This design was run with modified .lib files in place of the original ASAP7 PDK's. Gate delays, capacitances and power were changed (see the excerpt below), so these are not the results of the original ASAP7. The PDK's .lef, .gds and wire RC files are unchanged.

<file path="src/rtl/rca_pkg.sv">
// ============================================================================
// Module      : rca_pkg
// Description : Shared constants for the 4-bit ripple-carry adder.
// Revision    : 1.0
// ============================================================================
`default_nettype none

package rca_pkg;

  localparam int RCA_WIDTH = 4;

  // Reset contents of the registered result stage.
  localparam logic [RCA_WIDTH-1:0] RCA_SUM_RST  = '0;
  localparam logic                 RCA_FLAG_RST = 1'b0;

endpackage : rca_pkg

`default_nettype wire

</file>
<file path="src/rtl/rca_full_adder.sv">
// ============================================================================
// Module      : full_adder
// Description : Single-bit full-adder cell used as one ripple stage.
// Revision    : 1.0
// ============================================================================
`default_nettype none

module full_adder (
  input  logic a,
  input  logic b,
  input  logic cin,
  output logic s,
  output logic cout
);

  assign s    = a ^ b ^ cin;
  assign cout = (a & b) | (a & cin) | (b & cin);

endmodule : full_adder

`default_nettype wire

</file>
<file path="src/rtl/rca.sv">
// ============================================================================
// Module      : rca
// Description : 4-bit ripple-carry adder with combinational sum/carry and a
//               registered sum, carry-out and two's-complement overflow.
// Revision    : 1.0
// ============================================================================
`default_nettype none

module rca
  import rca_pkg::*;
(
  input  logic                 clk,
  input  logic                 rst,
  input  logic                 a0,
  input  logic                 a1,
  input  logic                 a2,
  input  logic                 a3,
  input  logic                 b0,
  input  logic                 b1,
  input  logic                 b2,
  input  logic                 b3,
  input  logic                 cin,
  output logic                 s0,
  output logic                 s1,
  output logic                 s2,
  output logic                 s3,
  output logic                 c3,
  output logic [RCA_WIDTH-1:0] sum_q,
  output logic                 cout_q,
  output logic                 ovf_q
);

  logic [RCA_WIDTH-1:0] w_a;
  logic [RCA_WIDTH-1:0] w_b;
  logic [RCA_WIDTH-1:0] w_s;
  // w_c[i] is the carry into stage i; w_c[RCA_WIDTH] is the final carry out.
  logic [RCA_WIDTH:0]   w_c;
  logic                 w_ovf;

  logic [RCA_WIDTH-1:0] r_sum_q;
  logic                 r_cout_q;
  logic                 r_ovf_q;

  assign w_a    = {a3, a2, a1, a0};
  assign w_b    = {b3, b2, b1, b0};
  assign w_c[0] = cin;

  for (genvar i = 0; i < RCA_WIDTH; i++) begin : g_stage
    full_adder u_fa (
      .a    (w_a[i]),
      .b    (w_b[i]),
      .cin  (w_c[i]),
      .s    (w_s[i]),
      .cout (w_c[i+1])
    );
  end

  assign s0 = w_s[0];
  assign s1 = w_s[1];
  assign s2 = w_s[2];
  assign s3 = w_s[3];
  assign c3 = w_c[RCA_WIDTH];

  // Signed overflow: carry into the sign bit differs from carry out of it.
  assign w_ovf = w_c[RCA_WIDTH-1] ^ w_c[RCA_WIDTH];

  always_ff @(posedge clk or posedge rst) begin
    if (rst) begin
      r_sum_q  <= RCA_SUM_RST;
      r_cout_q <= RCA_FLAG_RST;
      r_ovf_q  <= RCA_FLAG_RST;
    end else begin
      r_sum_q  <= w_s;
      r_cout_q <= w_c[RCA_WIDTH];
      r_ovf_q  <= w_ovf;
    end
  end

  assign sum_q  = r_sum_q;
  assign cout_q = r_cout_q;
  assign ovf_q  = r_ovf_q;

endmodule : rca

`default_nettype wire

</file>
<file path="config.mk">
export PLATFORM = asap7
export DESIGN_NAME = rca
export DESIGN_NICKNAME = d
export VERILOG_FILES = /design/src/rtl/rca_pkg.sv /design/src/rtl/rca_full_adder.sv /design/src/rtl/rca.sv
export SDC_FILE = /design/constraint.sdc
export NUM_CORES = 1
export LEC_CHECK = 0
export BUFFER_PORTS_ARGS = -buffer_cell BUFx2_ASAP7_75t_R
export CORE_MARGIN = 1
export CORE_UTILIZATION = 25
export CORNER = TC
export DETAILED_ROUTE_END_ITERATION = 16
export GPL_ROUTABILITY_DRIVEN = 0
export SKIP_LAST_GASP = 1
export SYNTH_ARGS = -nofsm -noshare
export SYNTH_HDL_FRONTEND = slang
export SYNTH_SLANG_ARGS = --single-unit
export TC_NLDM_LIB_FILES = /design/modified/asap7sc7p5t_AO_RVT_TT_nldm_211120.lib /design/modified/asap7sc7p5t_INVBUF_RVT_TT_nldm_220122.lib /design/modified/asap7sc7p5t_OA_RVT_TT_nldm_211120.lib /design/modified/asap7sc7p5t_SIMPLE_RVT_TT_nldm_211120.lib /design/modified/asap7sc7p5t_SEQ_RVT_TT_nldm_220123.lib
</file>
<file path="constraint.sdc">
# times in ps, capacitances in fF
create_clock -name clk -period 990 [get_ports clk]
set_clock_uncertainty 20 [all_clocks]
set_input_delay 49.5 -clock clk [delete_from_list [all_inputs] [get_ports clk]]
set_output_delay 49.5 -clock clk [all_outputs]
set_load 5 [all_outputs]
</file>
<file path="asap7_excerpts/config.mk">
# Excerpt of asap7/config.mk
# A value set with ?= is a default, which the design's own settings replace.
export DONT_USE_CELLS          = *x1p*_ASAP7* *xp*_ASAP7*
export DONT_USE_CELLS          += SDF* ICG*
export IO_PLACER_H             ?= M4
export IO_PLACER_V             ?= M5
export MIN_ROUTING_LAYER       ?= M2
export MIN_CLK_ROUTING_LAYER   ?= M4
export MAX_ROUTING_LAYER       ?= M7
</file>
<file path="asap7_excerpts/tech.lef">
# Excerpt of asap7/lef/asap7_tech_1x_201209.lef
LAYER M1
  TYPE ROUTING ;
  DIRECTION VERTICAL ;
  PITCH 0.036 ;
  WIDTH 0.018 ;
END M1
LAYER M2
  TYPE ROUTING ;
  DIRECTION HORIZONTAL ;
  WIDTH 0.018 ;
  PITCH 0.045 0.036 ;
END M2
LAYER M3
  TYPE ROUTING ;
  DIRECTION VERTICAL ;
  PITCH 0.036 ;
  WIDTH 0.018 ;
END M3
LAYER M4
  TYPE ROUTING ;
  DIRECTION HORIZONTAL ;
  PITCH 0.048 ;
  WIDTH 0.024 ;
END M4
LAYER M5
  TYPE ROUTING ;
  DIRECTION VERTICAL ;
  PITCH 0.048 ;
  WIDTH 0.024 ;
END M5
LAYER M6
  TYPE ROUTING ;
  DIRECTION HORIZONTAL ;
  PITCH 0.064 ;
  WIDTH 0.032 ;
END M6
LAYER M7
  TYPE ROUTING ;
  DIRECTION VERTICAL ;
  PITCH 0.064 ;
  WIDTH 0.032 ;
  TYPE ROUTING ;
  DIRECTION VERTICAL ;
END M7
# Excerpt of asap7/lef/asap7sc7p5t_28_R_1x_220121a.lef
SITE asap7sc7p5t
  CLASS CORE ;
  SIZE 0.054 BY 0.270 ;
END asap7sc7p5t
</file>
<file path="asap7_excerpts/setRC.tcl">
# Excerpt of asap7/setRC.tcl
# Resistance in kohm and capacitance in fF, per um of wire. Final timing uses extracted values instead.
set_layer_rc -layer M2 -resistance 4.62311E-02 -capacitance 1.84542E-01
set_layer_rc -layer M3 -resistance 3.63251E-02 -capacitance 1.53955E-01
set_layer_rc -layer M4 -resistance 2.03083E-02 -capacitance 1.89434E-01
set_layer_rc -layer M5 -resistance 1.93005E-02 -capacitance 1.71593E-01
set_layer_rc -layer M6 -resistance 1.18619E-02 -capacitance 1.76146E-01
set_layer_rc -layer M7 -resistance 1.25311E-02 -capacitance 1.47030E-01
set_wire_rc -signal -resistance 3.23151E-02 -capacitance 1.73323E-01
set_wire_rc -clock -resistance 5.13971E-02 -capacitance 1.44549E-01
</file>
<file path="asap7_excerpts/modified/cells.lib">
/* Modified .lib (not the original ASAP7 values) */
/* Excerpt of the modified library that the flow read. It holds, for a selection of cell families,
   the type with the most instances after synthesis of the first run. Some cells of the worst setup
   path after synthesis of the first run are included. Some of that path's arcs have their delay
   table, with only the index points near the path's slews and loads. Of an arc's conditions, only
   those that set its delay on the path are kept. Further tables are examples, with their first few
   index points only. Units and nominal conditions, the same in each file, are given once.
   Everything else is left out. */
/* /design/modified/asap7sc7p5t_AO_RVT_TT_nldm_211120.lib (modified) */
library (asap7sc7p5t_AO_RVT_TT_nldm_211120) {
  delay_model : table_lookup;
  capacitive_load_unit (1,ff);
  leakage_power_unit : "1pW";
  time_unit : "1ps";
  voltage_unit : "1V";
  input_threshold_pct_fall : 50;
  input_threshold_pct_rise : 50;
  nom_voltage : 0.7;
  output_threshold_pct_fall : 50;
  output_threshold_pct_rise : 50;
  slew_lower_threshold_pct_fall : 10;
  slew_lower_threshold_pct_rise : 10;
  slew_upper_threshold_pct_fall : 90;
  slew_upper_threshold_pct_rise : 90;
  lu_table_template (delay_template_7x7_x1) {
    variable_1 : input_net_transition;
    variable_2 : total_output_net_capacitance;
  }
  cell (AO21x2_ASAP7_75t_R) {
    area : 0.10206;
    leakage_power () {
      value : 361.641;
    }
    pin (Y) {
      direction : output;
      function : "(A1 * A2) + (B)";
      max_capacitance : 92.16;
      timing () {
        related_pin : "A1";
        timing_sense : positive_unate;
        timing_type : combinational;
        cell_rise (delay_template_7x7_x1) {
          index_1 ("5, 10, 20");
          index_2 ("1.44, 2.88");
          values ( \
            "39.3513, 46.4514", \
            "41.5744, 48.662", \
            "45.8963, 52.9484" \
          );
        }
      }
    }
    pin (A1) {
      direction : input;
      capacitance : 0.628663;
    }
    pin (A2) {
      direction : input;
      capacitance : 0.646134;
    }
    pin (B) {
      direction : input;
      capacitance : 0.646864;
    }
  }
}
/* /design/modified/asap7sc7p5t_INVBUF_RVT_TT_nldm_220122.lib (modified) */
library (asap7sc7p5t_INVBUF_RVT_TT_nldm_211120) {
  lu_table_template (delay_template_7x7_x1) {
    variable_1 : input_net_transition;
    variable_2 : total_output_net_capacitance;
  }
  power_lut_template (power_template_7x7_x1) {
    variable_1 : input_transition_time;
    variable_2 : total_output_net_capacitance;
  }
  cell (INVx1_ASAP7_75t_R) {
    area : 0.04374;
    leakage_power () {
      value : 101.806;
    }
    pin (Y) {
      direction : output;
      function : "!A";
      max_capacitance : 46.08;
      timing () {
        related_pin : "A";
        timing_sense : negative_unate;
        timing_type : combinational;
        cell_rise (delay_template_7x7_x1) {
          index_1 ("20, 40, 80");
          index_2 ("1.44, 2.88, 5.76");
          values ( \
            "24.8878, 34.4983, 52.9057", \
            "33.7387, 46.0248, 65.1379", \
            "45.841, 63.1473, 88.5409" \
          );
        }
        cell_fall (delay_template_7x7_x1) {
          index_1 ("40, 80, 160");
          index_2 ("0.72, 1.44, 2.88");
          values ( \
            "21.6285, 29.0508, 40.0706", \
            "28.2927, 38.6602, 54.1105", \
            "36.7052, 50.9194, 72.3158" \
          );
        }
      }
      internal_power () {
        related_pin : "A";
        rise_power (power_template_7x7_x1) {
          index_1 ("5, 10, 20");
          index_2 ("0.72, 1.44");
          values ( \
            "0.096045, 0.098558", \
            "0.0918272, 0.094198", \
            "0.0903483, 0.091847" \
          );
        }
      }
    }
    pin (A) {
      direction : input;
      capacitance : 0.836903;
    }
  }
}
/* /design/modified/asap7sc7p5t_SIMPLE_RVT_TT_nldm_211120.lib (modified) */
library (asap7sc7p5t_SIMPLE_RVT_TT_nldm_211120) {
  lu_table_template (delay_template_7x7_x1) {
    variable_1 : input_net_transition;
    variable_2 : total_output_net_capacitance;
  }
  power_lut_template (power_template_7x7_x1) {
    variable_1 : input_transition_time;
    variable_2 : total_output_net_capacitance;
  }
  cell (AND3x1_ASAP7_75t_R) {
    area : 0.08748;
    leakage_power () {
      value : 126.958;
    }
    pin (Y) {
      direction : output;
      function : "(A * B * C)";
      max_capacitance : 46.08;
      timing () {
        related_pin : "A";
        timing_sense : positive_unate;
        timing_type : combinational;
        cell_rise (delay_template_7x7_x1) {
          index_1 ("5, 10, 20");
          index_2 ("0.72, 1.44");
          values ( \
            "32.4167, 38.0147", \
            "34.3345, 40.0025", \
            "38.5763, 44.0814" \
          );
        }
      }
    }
    pin (A) {
      direction : input;
      capacitance : 0.713604;
    }
    pin (B) {
      direction : input;
      capacitance : 0.669148;
    }
    pin (C) {
      direction : input;
      capacitance : 0.668271;
    }
  }
  cell (FAx1_ASAP7_75t_R) {
    area : 0.20412;
    leakage_power () {
      value : 258.871;
    }
    pin (CON) {
      direction : output;
      function : "(!A * !B) + (!A * !CI) + (!B * !CI)";
      max_capacitance : 46.08;
      timing () {
        related_pin : "B";
        timing_sense : negative_unate;
        timing_type : combinational;
        when : "(!A * CI)";
        cell_rise (delay_template_7x7_x1) {
          index_1 ("5, 10");
          index_2 ("0.72, 1.44");
          values ( \
            "40.4223, 51.7319", \
            "42.963, 54.3356" \
          );
        }
      }
      internal_power () {
        related_pin : "CI";
        when : "(!A * B)";
        rise_power (power_template_7x7_x1) {
          index_1 ("5, 10");
          index_2 ("0.72, 1.44, 2.88");
          values ( \
            "0.261217, 0.262231, 0.263192", \
            "0.25937, 0.260262, 0.261444" \
          );
        }
      }
    }
    pin (SN) {
      direction : output;
      function : "(A * B * !CI) + (A * !B * CI) + (!A * B * CI) + (!A * !B * !CI)";
      max_capacitance : 46.08;
      timing () {
        related_pin : "CON";
        timing_sense : negative_unate;
        timing_type : combinational_fall;
        when : "(A * B * !CI)";
        cell_fall (delay_template_7x7_x1) {
          index_1 ("40, 80, 160");
          index_2 ("0.72, 1.44");
          values ( \
            "35.6589, 45.1905", \
            "46.4515, 59.5692", \
            "60.0793, 77.9216" \
          );
        }
      }
    }
    pin (A) {
      direction : input;
      capacitance : 2.50294;
    }
    pin (B) {
      direction : input;
      capacitance : 2.73549;
    }
    pin (CI) {
      direction : input;
      capacitance : 2.04741;
    }
  }
  cell (NOR2x1_ASAP7_75t_R) {
    area : 0.08748;
    leakage_power () {
      value : 153.457;
    }
    pin (Y) {
      direction : output;
      function : "(!A * !B)";
      max_capacitance : 46.08;
      timing () {
        related_pin : "A";
        timing_sense : negative_unate;
        timing_type : combinational;
        cell_rise (delay_template_7x7_x1) {
          index_1 ("5, 10, 20");
          index_2 ("0.72, 1.44, 2.88");
          values ( \
            "15.3836, 20.0341, 29.1955", \
            "17.8759, 22.563, 31.7721", \
            "21.8329, 27.0485, 36.307" \
          );
        }
      }
    }
    pin (A) {
      direction : input;
      capacitance : 0.89121;
    }
    pin (B) {
      direction : input;
      capacitance : 0.90529;
    }
  }
  cell (TIEHIx1_ASAP7_75t_R) {
    area : 0.04374;
    leakage_power () {
      value : 1.10481;
    }
    pin (H) {
      direction : output;
      function : "1";
    }
  }
}
/* /design/modified/asap7sc7p5t_SEQ_RVT_TT_nldm_220123.lib (modified) */
library (asap7sc7p5t_SEQ_RVT_TT_nldm_220123) {
  lu_table_template (delay_template_7x7) {
    variable_1 : input_net_transition;
    variable_2 : total_output_net_capacitance;
  }
  power_lut_template (passive_power_template_7x1) {
    variable_1 : input_transition_time;
  }
  cell (DFFASRHQNx1_ASAP7_75t_R) {
    area : 0.37908;
    leakage_power () {
      value : 409.748;
    }
    pin (QN) {
      direction : output;
      function : "IQN";
      max_capacitance : 46.08;
      timing () {
        related_pin : "CLK";
        timing_sense : non_unate;
        timing_type : rising_edge;
        cell_rise (delay_template_7x7) {
          index_1 ("5, 10");
          index_2 ("0.72, 1.44");
          values ( \
            "60.5175, 66.6377", \
            "62.5526, 68.6708" \
          );
        }
      }
    }
    pin (CLK) {
      direction : input;
      capacitance : 0.472157;
      internal_power () {
        when : "(!D * !RESETN * !SETN * !QN)";
        rise_power (passive_power_template_7x1) {
          index_1 ("5, 10, 20");
          values ( \
            "0.312406, 0.309006, 0.303297" \
          );
        }
      }
    }
    pin (D) {
      direction : input;
      capacitance : 0.572913;
    }
    pin (RESETN) {
      direction : input;
      capacitance : 0.754586;
    }
    pin (SETN) {
      direction : input;
      capacitance : 1.10104;
    }
    ff (IQN,IQNN) {
      clear : "!SETN";
      clocked_on : "CLK";
      next_state : "!D";
      preset : "!RESETN";
    }
  }
}
</file>
The following results are with the modified .lib, not the original.
After elaboration in Yosys (flattened, before gate mapping):

Cells that the tools add are included.

* output and inout bits: 11
* flip-flop bits (word level): 6

* bitwise operators: 29

Operators with widths (count)
* $and A1 B1 Y1: 12
* $xor A1 B1 Y1: 9
* $or A1 B1 Y1: 8

Longest topological paths before layout:

Gate-level depths: netlist of the first run.

* depth in word-level cells: 13
* gate-level depth with buffers: 8
* mapped depth without buffers: 8

Modules after synthesis:

A second synthesis of the first run with hierarchy kept.

* cells, all modules: 27
* area, all modules: 4.199 sq um

Modules (own cells, without submodules)
* rca: instances 1, seq. area each 2.274 sq um, cells an instance 15, area an instance 2.799 sq um
* full_adder: instances 4, seq. area each 0.000 sq um, cells an instance 3, area an instance 0.350 sq um

Worst setup path before layout of the first run:

OpenSTA, ideal clock, no wires.

* path kind: input to output
* start point: in b0
* end point: out s3
* path slack: 346.8 ps
* stages: 8
* data arrival time: 573.7 ps
* required time: 920.5 ps
* cells stage by stage: FAx1 INVx1 FAx1 INVx1 FAx1 INVx3 FAx1 INVx1

* word-level cells in the longest chain between the ends: 10

RTL lines
* start: declaration: line rca.sv:18 `input logic b0,`
* $and A1 B1 Y1: line rca_full_adder.sv:17 `assign cout = (a & b) | (a & cin) | (b & cin);`
* $or A1 B1 Y1: line rca_full_adder.sv:17
* $or A1 B1 Y1 (*): line rca_full_adder.sv:17
* $and A1 B1 Y1: line rca_full_adder.sv:17
* $or A1 B1 Y1: line rca_full_adder.sv:17
* $or A1 B1 Y1 (*): line rca_full_adder.sv:17
* $and A1 B1 Y1: line rca_full_adder.sv:17
* $or A1 B1 Y1: line rca_full_adder.sv:17
* $or A1 B1 Y1 (*): line rca_full_adder.sv:17
* $xor A1 B1 Y1 (*): line rca_full_adder.sv:16 `assign s = a ^ b ^ cin;`
* end: declaration: line rca.sv:26 `output logic s3,`

Mark *: on every way between the ends. The rest lies on a longest branch, timed or not.

Final worst setup path of the first run:

Ends and elaborated chain as after synthesis.

Cells and area after synthesis of the first run, for the excerpt's cell types:

Cells by type
* INVx1: count 14, area 0.612 sq um
* DFFASRHQNx1: count 6, area 2.274 sq um
* FAx1: count 4, area 0.816 sq um
* AO21x2: count 1, area 0.102 sq um
* AND3x1: count 1, area 0.087 sq um
* NOR2x1: count 1, area 0.087 sq um
* TIEHIx1: count 1, area 0.044 sq um
* other types (1): count 1, area 0.073 sq um
* total: count 29, area 4.097 sq um

Cell delays on the worst setup path before layout of the first run:

OpenSTA, ideal clock, no wires.

* path kind: input to output
* arrival at the input port: 49.5 ps

Arcs
* FAx1: arc B -> CON, edges fall -> rise, input transition 0.0 ps, fanout 1, load capacitance 0.84 fF, arc delay 39.7 ps, arrival at the output 89.2 ps
* INVx1: arc A -> Y, edges rise -> fall, input transition 70.3 ps, fanout 1, load capacitance 2.05 fF, arc delay 42.4 ps, arrival at the output 131.6 ps
* FAx1: arc CI -> CON, edges fall -> rise, input transition 47.8 ps, fanout 1, load capacitance 0.84 fF, arc delay 63.0 ps, arrival at the output 194.6 ps
* INVx1: arc A -> Y, edges rise -> fall, input transition 86.5 ps, fanout 1, load capacitance 2.05 fF, arc delay 46.4 ps, arrival at the output 240.9 ps
* FAx1: arc CI -> CON, edges fall -> rise, input transition 52.8 ps, fanout 2, load capacitance 3.05 fF, arc delay 102.6 ps, arrival at the output 343.5 ps
* INVx3: arc A -> Y, edges rise -> fall, input transition 149.9 ps, fanout 2, load capacitance 2.67 fF, arc delay 37.8 ps, arrival at the output 381.4 ps
* FAx1: arc CI -> CON, edges fall -> rise, input transition 49.4 ps, fanout 1, load capacitance 0.84 fF, arc delay 63.7 ps, arrival at the output 445.0 ps
* FAx1: arc CON -> SN, edges rise -> fall, input transition 87.4 ps, fanout 1, load capacitance 0.84 fF, arc delay 49.9 ps, arrival at the output 494.9 ps
* INVx1: arc A -> Y, edges fall -> rise, input transition 65.9 ps, fanout 2, load capacitance 5.57 fF, arc delay 78.8 ps, arrival at the output 573.7 ps

* data arrival time: 573.7 ps
* required time: 920.5 ps
* path slack: 346.8 ps

The following results are with the modified .lib, not the original.
==> results of run 1 <==
-- worst min path at each step --
| stage | from | endpoint | slack (ps) |
|---|---|---|---|
| 2_1_floorplan | rst | cout_q$_DFF_PP0_ | 25 |
| 3_3_place_gp | rst | sum_q[0]$_DFF_PP0_ | 48 |
| 3_5_place_dp | rst | sum_q[0]$_DFF_PP0_ | 49 |
| 4_1_cts | rst | sum_q[0]$_DFF_PP0_ | 6 |
| 5_1_grt | rst | sum_q[0]$_DFF_PP0_ | 6 |
| 6_report | rst | sum_q[3]$_DFF_PP0_ | 5 |
-- layer usage --
metal | up-vias | global-route usage [%]
M1 | 117 | -
M2 | 132 | 2.80
M3 | 26 | 3.84
M4 | 13 | 2.86
M5 | 0 | 5.40
M6 | 0 | 0
M7 | - | 0
-- through the flow --
stage | setup slack [ps] | hold WS, ps | instances | power (uW) | area (um^2)
2_1_floorplan | 347 | 25.5 | 34 | 16.0 | 4.32
4_1_cts | 296 | 5.80 | 86 | 25.2 | 6.88
6_report | 306 | 5.14 | 86 | 25.0 | 6.88
3_5_place_dp | 298 | 48.9 | 83 | 19.8 | 6.66
3_3_place_gp | 302 | 48.4 | 83 | 19.8 | 6.66
5_1_grt | 265 | 6.35 | 86 | 25.8 | 6.88
-- layout make-up --
type / instances / area (um^2) / area share [%]
tie cells: 6 / 0.262 / 3.81
well taps: 28 / 0.816 / 11.9
repair buffers: 21 / 1.53 / 22.2
inverters: 15 / 0.685 / 9.96
multi-input cells: 7 / 1.09 / 15.9
clock buffers: 3 / 0.219 / 3.18
flip-flops and latches: 6 / 2.27 / 33.1
-- report_power, final --
part / internal [uW] / switching (uW)
sequential: 8.66 / 0.394
combinational: 3.47 / 7.00
clock: 3.06 / 2.37
-- sequential cells by signal (all words and copies together), names as in the netlist --
| register | cells |
|---|---|
| cout_q | 1 |
| sum_q | 4 |
| ovf_q | 1 |
-- synthesized netlist by cell type --
cell type	count	area, um^2
DFFASRHQNx1	6	2.27
INVx1	14	0.612
FAx1	4	0.816
TIEHIx1	1	0.0437
NOR2x1	1	0.0875
AND3x1	1	0.0875
INVx3	1	0.0729
AO21x2	1	0.102
-- cells by family after synthesis --
| group | Yosys count | share of synthesized area, % |
|---|---|---|
| AOI/OAI and AO/OA | 1 | 2.49 |
| buffers and inverters | 15 | 16.7 |
| DFF | 6 | 55.5 |
| adders and majority gates | 4 | 19.9 |
| and+or+nand+nor | 2 | 4.27 |
| other | 1 | 1.07 |
==> reports/results.ini, run 1 <==
[layout]
final_common_cell = BUFx2
area_growth_pct = 68.0
diodes = 0
layout.nets = 75
drive_gt1_share_pct = 44.8
final_cell_mix = BUFx2, INVx1, DFFASRHQNx1, TIEHIx1, FAx1
fillCellCount = 92
utilization_pct = 45.6

[clock_tree]
clkSinkCount = 6
cts.path.max_buffers = 2
postCtsHoldBufs = 0
cts_tree = done
htreeDepth = 1
cts_buffers = 3
clkTransAtPathRegs_ps = 12
cts.repair.resized = 0
clock-root-buffer = BUFx2
postCtsSetupBuffers = 0

[route]
drtAntennaViolNets = 0
m3WireLength_um = 24
wl_m2_um = 11
m4WireLength_um = 15
dr_total_vias = 288
avgRoutedWirePerCell_um = 0.756
dr.max_layer_used = M5
viasPerCell = 3.35
drtIter0Drc = 4
route.detailed.drc = 0
first_pass_iters = 2
drt-total-wl_um = 65

[setup_path]
critPathCapture = s3
crit_path_frequent_cell = FAx1
crit_chain = BUFx2 -> FAx1 -> INVx1 -> FAx1 -> INVx1 -> FAx1 -> INVx3 -> FAx1 -> INVx1 -> BUFx2
critPathKind = input pin to output pin
cp-end-kind = output pin
slowest_delay_ps = 116
crit_fanout = 2
start_kind = input pin
setup.worst_path.start = b0
critPathTopFamily = adder cells
path_buf_inv = 6
arrival_ps = 615
worstPathRequired_ps = 921
cp_slowest_cell = FAx1
cp_num_cells = 10

[sta]
slew_headroom_pct = 52.4
grt_setup_unrepaired = no
tightest_slew_ps = 152
hold_viol = 0
fmax_mhz = 1460
setup_violations = 0
fin_tns_setup_ps = 0
fin_crit_sh_pct = 69.1
min_period_ps = 684
maxSlewViolCount = 0

[pwr]
ir_worst_vdd_v = 0.000601
power.density_nw_per_um2 = 3630
p_leak_uw = 0.00610

[floorplanning]
pin_count = 22
initial_core_util_pct = 27.1
dieArea_um2 = 36.6
design.core.area_um2 = 15.1
die_x_um = 6.05
rows = 14
dieHeight_um = 6.05

[outcome]
status = completed

[placement]
dp_hpwl_um = 65.4
numPortBuffers = 21

[synth]
syn_area_um2 = 4.10
syn_inst = 29
synth.distinct_cells = 8
ys_seq_area_share_pct = 55.5
syn_area_per_cell_um2 = 0.141
ys_warn_count = 1
synth_seq_cells = 6

[min_path]
hold_path_class = input pin to async pin

[grt]
grt.overflow.total = 0
grt_max_degree = 7
grt_first_pass_wirelength_um = 111
track_usage_pct = 2.83
grt_pass1_vias = 331

[flow_run]
drv_cap = 0

No activity file was read; power rests on OpenSTA's default activity.
==> run 2: changes to the inputs <==
clock period = 591 ps   (was 990 ps; I/O delays follow)
The following results are with the modified .lib, not the original.
==> reports/results.ini, run 2 (same netlist as run 1, synthesis figures left out) <==
[route]
drt-total-wl_um = 67
first_pass_iters = 1
viasPerCell = 3.40
m4WireLength_um = 16
wl_m2_um = 11
drtAntennaViolNets = 0
route.detailed.drc = 0
drtIter0Drc = 0
m3WireLength_um = 27
avgRoutedWirePerCell_um = 0.744
dr_total_vias = 306

[setup_path]
critPathKind = input pin to output pin
crit_fanout = 2
worstPathRequired_ps = 541
arrival_ps = 534
setup.worst_path.start = a0
start_kind = input pin
cp-end-kind = output pin

[placement]
numPortBuffers = 21
dp_hpwl_um = 63
post-place-ws_ps = -9.49
place_area_um2 = 6.84

[floorplanning]
initial_core_util_pct = 27.1
dieHeight_um = 6.05
design.core.area_um2 = 15.1
die_x_um = 6.05
rows = 14
dieArea_um2 = 36.6
pin_count = 22

[pwr]
p_leak_uw = 0.00826
ir_worst_vdd_v = 0.00108
power.density_nw_per_um2 = 5780
power_uw = 44.3

[sta]
hold_viol = 0
timing.hold.ws_ps = 3.37
slew_headroom_pct = 72.0
final.setup.worst_slack_ps = 7.37
fmax_mhz = 1710
tightest_slew_ps = 89.5
grt_setup_unrepaired = yes
fin_crit_sh_pct = 98.8
min_period_ps = 584
setup_violations = 0
fin_tns_setup_ps = 0
maxSlewViolCount = 0

[layout]
final_cell_mix = BUFx2, INVx1, DFFASRHQNx1, TIEHIx1
largest_register_ffs = 4
area_growth_pct = 87.2
final_cell_area_um2 = 7.67
final_common_cell = BUFx2
diodes = 0
layout.nets = 79
drive_gt1_share_pct = 48.4

[grt]
track_usage_pct = 2.58
grt_max_degree = 7
grt.overflow.total = 0
grt_first_pass_wirelength_um = 101
grt_pass1_vias = 314

[clock_tree]
cts.path.max_buffers = 2
cts_tree = done
htreeDepth = 1
clock-root-buffer = BUFx2
clkTransAtPathRegs_ps = 12
clkSinkCount = 6
cts_buffers = 3

[outcome]
status = completed

[min_path]
hold_path_class = input pin to async pin

[flow_run]
drv_cap = 0

==> run 2: critical path, stage by stage <==
cell     delay, ps
BUFx12f         14
FAx1            44
INVx1           43
FAx1            65
INVx1           47
FAx1            64
BUFx3           40
INVx4           16
FAx1            95
INVx1           40
BUFx3           35
==> run 2: where the power goes <==
part           total (uW)  switching [uW]  internal, uW
clock network        9.06            3.94          5.12
registers            15.2           0.641          14.5
logic                20.1            12.1          7.99
total                44.3            16.7          27.6
==> run 2: path summary, 6_finish.rpt <==
path / endpoint / slack (ps) / cells past startpoint
worst max-delay path: s3 / 7 / 11
worst min-delay path: sum_q[3]$_DFF_PP0_ / 3 / 3
max in group asynchronous: cout_q$_DFF_PP0_ / 527 / 3
min in group clk: sum_q[0]$_DFF_PP0_ / 32 / 3
==> run 2: per-layer routing <==
metal	global-route usage, %	share of wire (%)
M2	1.84	16
M4	3.10	24
M6	0	0
M3	4.02	40
M5	4.54	18
M7	0	0
==> run 2: timing repair <==
action	CTS	global route
pin swaps	4	4
hold endpoints to repair	6	0
setup buffers	0	1
hold buffers	1	0
gates resized for setup	11	1
gates cloned	0	0
endpoints found under the setup margin	1	1
==> run 2: metrics by stage <==
stage	util, %	instances
2_1_floorplan	-	34
3_3_place_gp	45.3	85
3_5_place_dp	45.3	85
4_1_cts	49.4	89
5_1_grt	50.8	90
6_report	50.8	90
==> run 2: layout make-up <==
cell class	count	area, um^2
multi-input cells	7	1.09
tie cells	6	0.262
inverters	15	0.700
clock buffers	3	0.219
fillers	82	7.44
well taps	28	0.816
repair buffers	25	2.30
flip-flops and latches	6	2.27
==> run 3: changes to the inputs <==
CELL_PAD_IN_SITES_DETAIL_PLACEMENT = 0   (was not set)
CELL_PAD_IN_SITES_GLOBAL_PLACEMENT = 1   (was not set)
PLACE_DENSITY_LB_ADDON = 0.1   (was not set)
SLEW_MARGIN = 10   (was not set)
The following results are with the modified .lib, not the original.
==> reports/results.ini, run 3 (same netlist as run 1, synthesis figures left out) <==
[pwr]
p_sw_uw = 16.5
seqPwrFrac_pct = 34.7
p_comb_share_pct = 44.7
power.density_nw_per_um2 = 5760
p_sw_share_pct = 37.8
p_int_uw = 27.2
ir_worst_vdd_v = 0.00117
p_leak_uw = 0.00807
clkPwrFrac_pct = 20.6

[route]
drt-total-wl_um = 68
dr_total_vias = 291
avgRoutedWirePerCell_um = 0.764
drtAntennaViolNets = 0
viasPerCell = 3.27
first_pass_iters = 3
route.detailed.drc = 0
drtIter0Drc = 1

[setup_path]
crit_path_frequent_cell = FAx1
path_buf_inv = 7
crit_chain = BUFx12f -> FAx1 -> INVx1 -> FAx1 -> INVx1 -> FAx1 -> BUFx3 -> INVx4 -> FAx1 -> INVx1 -> BUFx3
worstPathRequired_ps = 541
critPathTopFamily = adder cells
crit_fanout = 2
cp-end-kind = output pin
cp_slowest_cell = FAx1
slowest_delay_ps = 92
start_kind = input pin
critPathKind = input pin to output pin
arrival_ps = 530

[layout]
final_cell_mix = BUFx2, INVx1, DFFASRHQNx1, TIEHIx1, FAx1
diodes = 0
area_growth_pct = 85.1
final_cell_area_um2 = 7.58
drive_gt1_share_pct = 47.5
final_cells = 89
final_common_cell = BUFx2
largest_register_ffs = 4
utilization_pct = 50.2
layout.nets = 78
fillCellCount = 95

[sta]
tightest_slew_ps = 90.6
final.setup.worst_slack_ps = 11.1
maxSlewViolCount = 0
min_period_ps = 580
grt_setup_unrepaired = yes
timing.hold.ws_ps = 3.60
setup_violations = 0
fmax_mhz = 1720
fin_crit_sh_pct = 98.1
hold_viol = 0
slew_headroom_pct = 71.7

[placement]
place_area_um2 = 6.84
dp_hpwl_um = 64.7
post-place-ws_ps = -9.94
numPortBuffers = 21
dpl.cell_count = 85

[min_path]
hold_path_class = input pin to async pin

[grt]
grt_pass1_vias = 332
grt_max_degree = 7
grt.overflow.total = 0
grt_first_pass_wirelength_um = 121
track_usage_pct = 2.87

[floorplanning]
die_x_um = 6.05
pin_count = 22
dieArea_um2 = 36.6
rows = 14
dieHeight_um = 6.05
initial_core_util_pct = 27.1
design.core.area_um2 = 15.1

[clock_tree]
clock-root-buffer = BUFx2
cts_tree = done
clkSinkCount = 6
htreeDepth = 1
cts.path.max_buffers = 2
cts_buffers = 3
clkTransAtPathRegs_ps = 12

[flow_run]
drv_cap = 0

[outcome]
status = completed

## run 3: cell types whose count changed in the layout (fill, tap and decap cells not counted)
cell / previous run / this run
BUFx3: 4 / 3
## run 3: worst max-delay path by stage
stage	from	to	cells past startpoint
floorplan	b0	sum_q[3]$_DFF_PP0_	8
global placement	b0	s3	11
detailed placement	b0	s3	11
CTS	cin	s3	11
global route	a0	s3	11
finish	a0	s3	11
## run 3: stage by stage
step | total power [uW] | TNS, ps
2_1_floorplan | 26.8 | -39.4
5_1_grt | 45.3 | -18.4
3_5_place_dp | 34.0 | -9.94
4_1_cts | 43.9 | -6.21
6_report | 43.7 | 0
3_3_place_gp | 34.0 | -7.87
## run 3: cell type report
class                           instances  area [um^2]  share of cell area, %
Tap cell                               28        0.816                   10.8
Clock buffer                            3        0.219                   2.88
Inverter                               15        0.700                   9.23
Timing Repair Buffer                   24         2.22                   29.2
Tie cell                                6        0.262                   3.46
Sequential cell                         6         2.27                   30.0
Multi-Input combinational cell          7         1.09                   14.4
## run 3: layer usage
layer	global-route usage (%)	routed length [um]
M4	1.67	10
M5	3.56	8
M7	0	0
M2	3.86	15
M3	5.39	33
M6	0	0
## run 3: timing repair
action,CTS,global route
hold endpoints to repair,6,0
endpoints found under the setup margin,1,1
setup buffers,0,0
hold buffers,1,0
resized for setup,11,1
pin swaps,4,4
## run 3: power groups by stage
stage          Clock, uW  Combinational [uW]  Sequential [uW]
2_1_floorplan          0                11.4             15.4
3_3_place_gp           0                18.6             15.4
3_5_place_dp           0                18.6             15.4
4_1_cts             9.15                19.6             15.2
5_1_grt             9.67                20.4             15.2
6_report            9.00                19.5             15.2
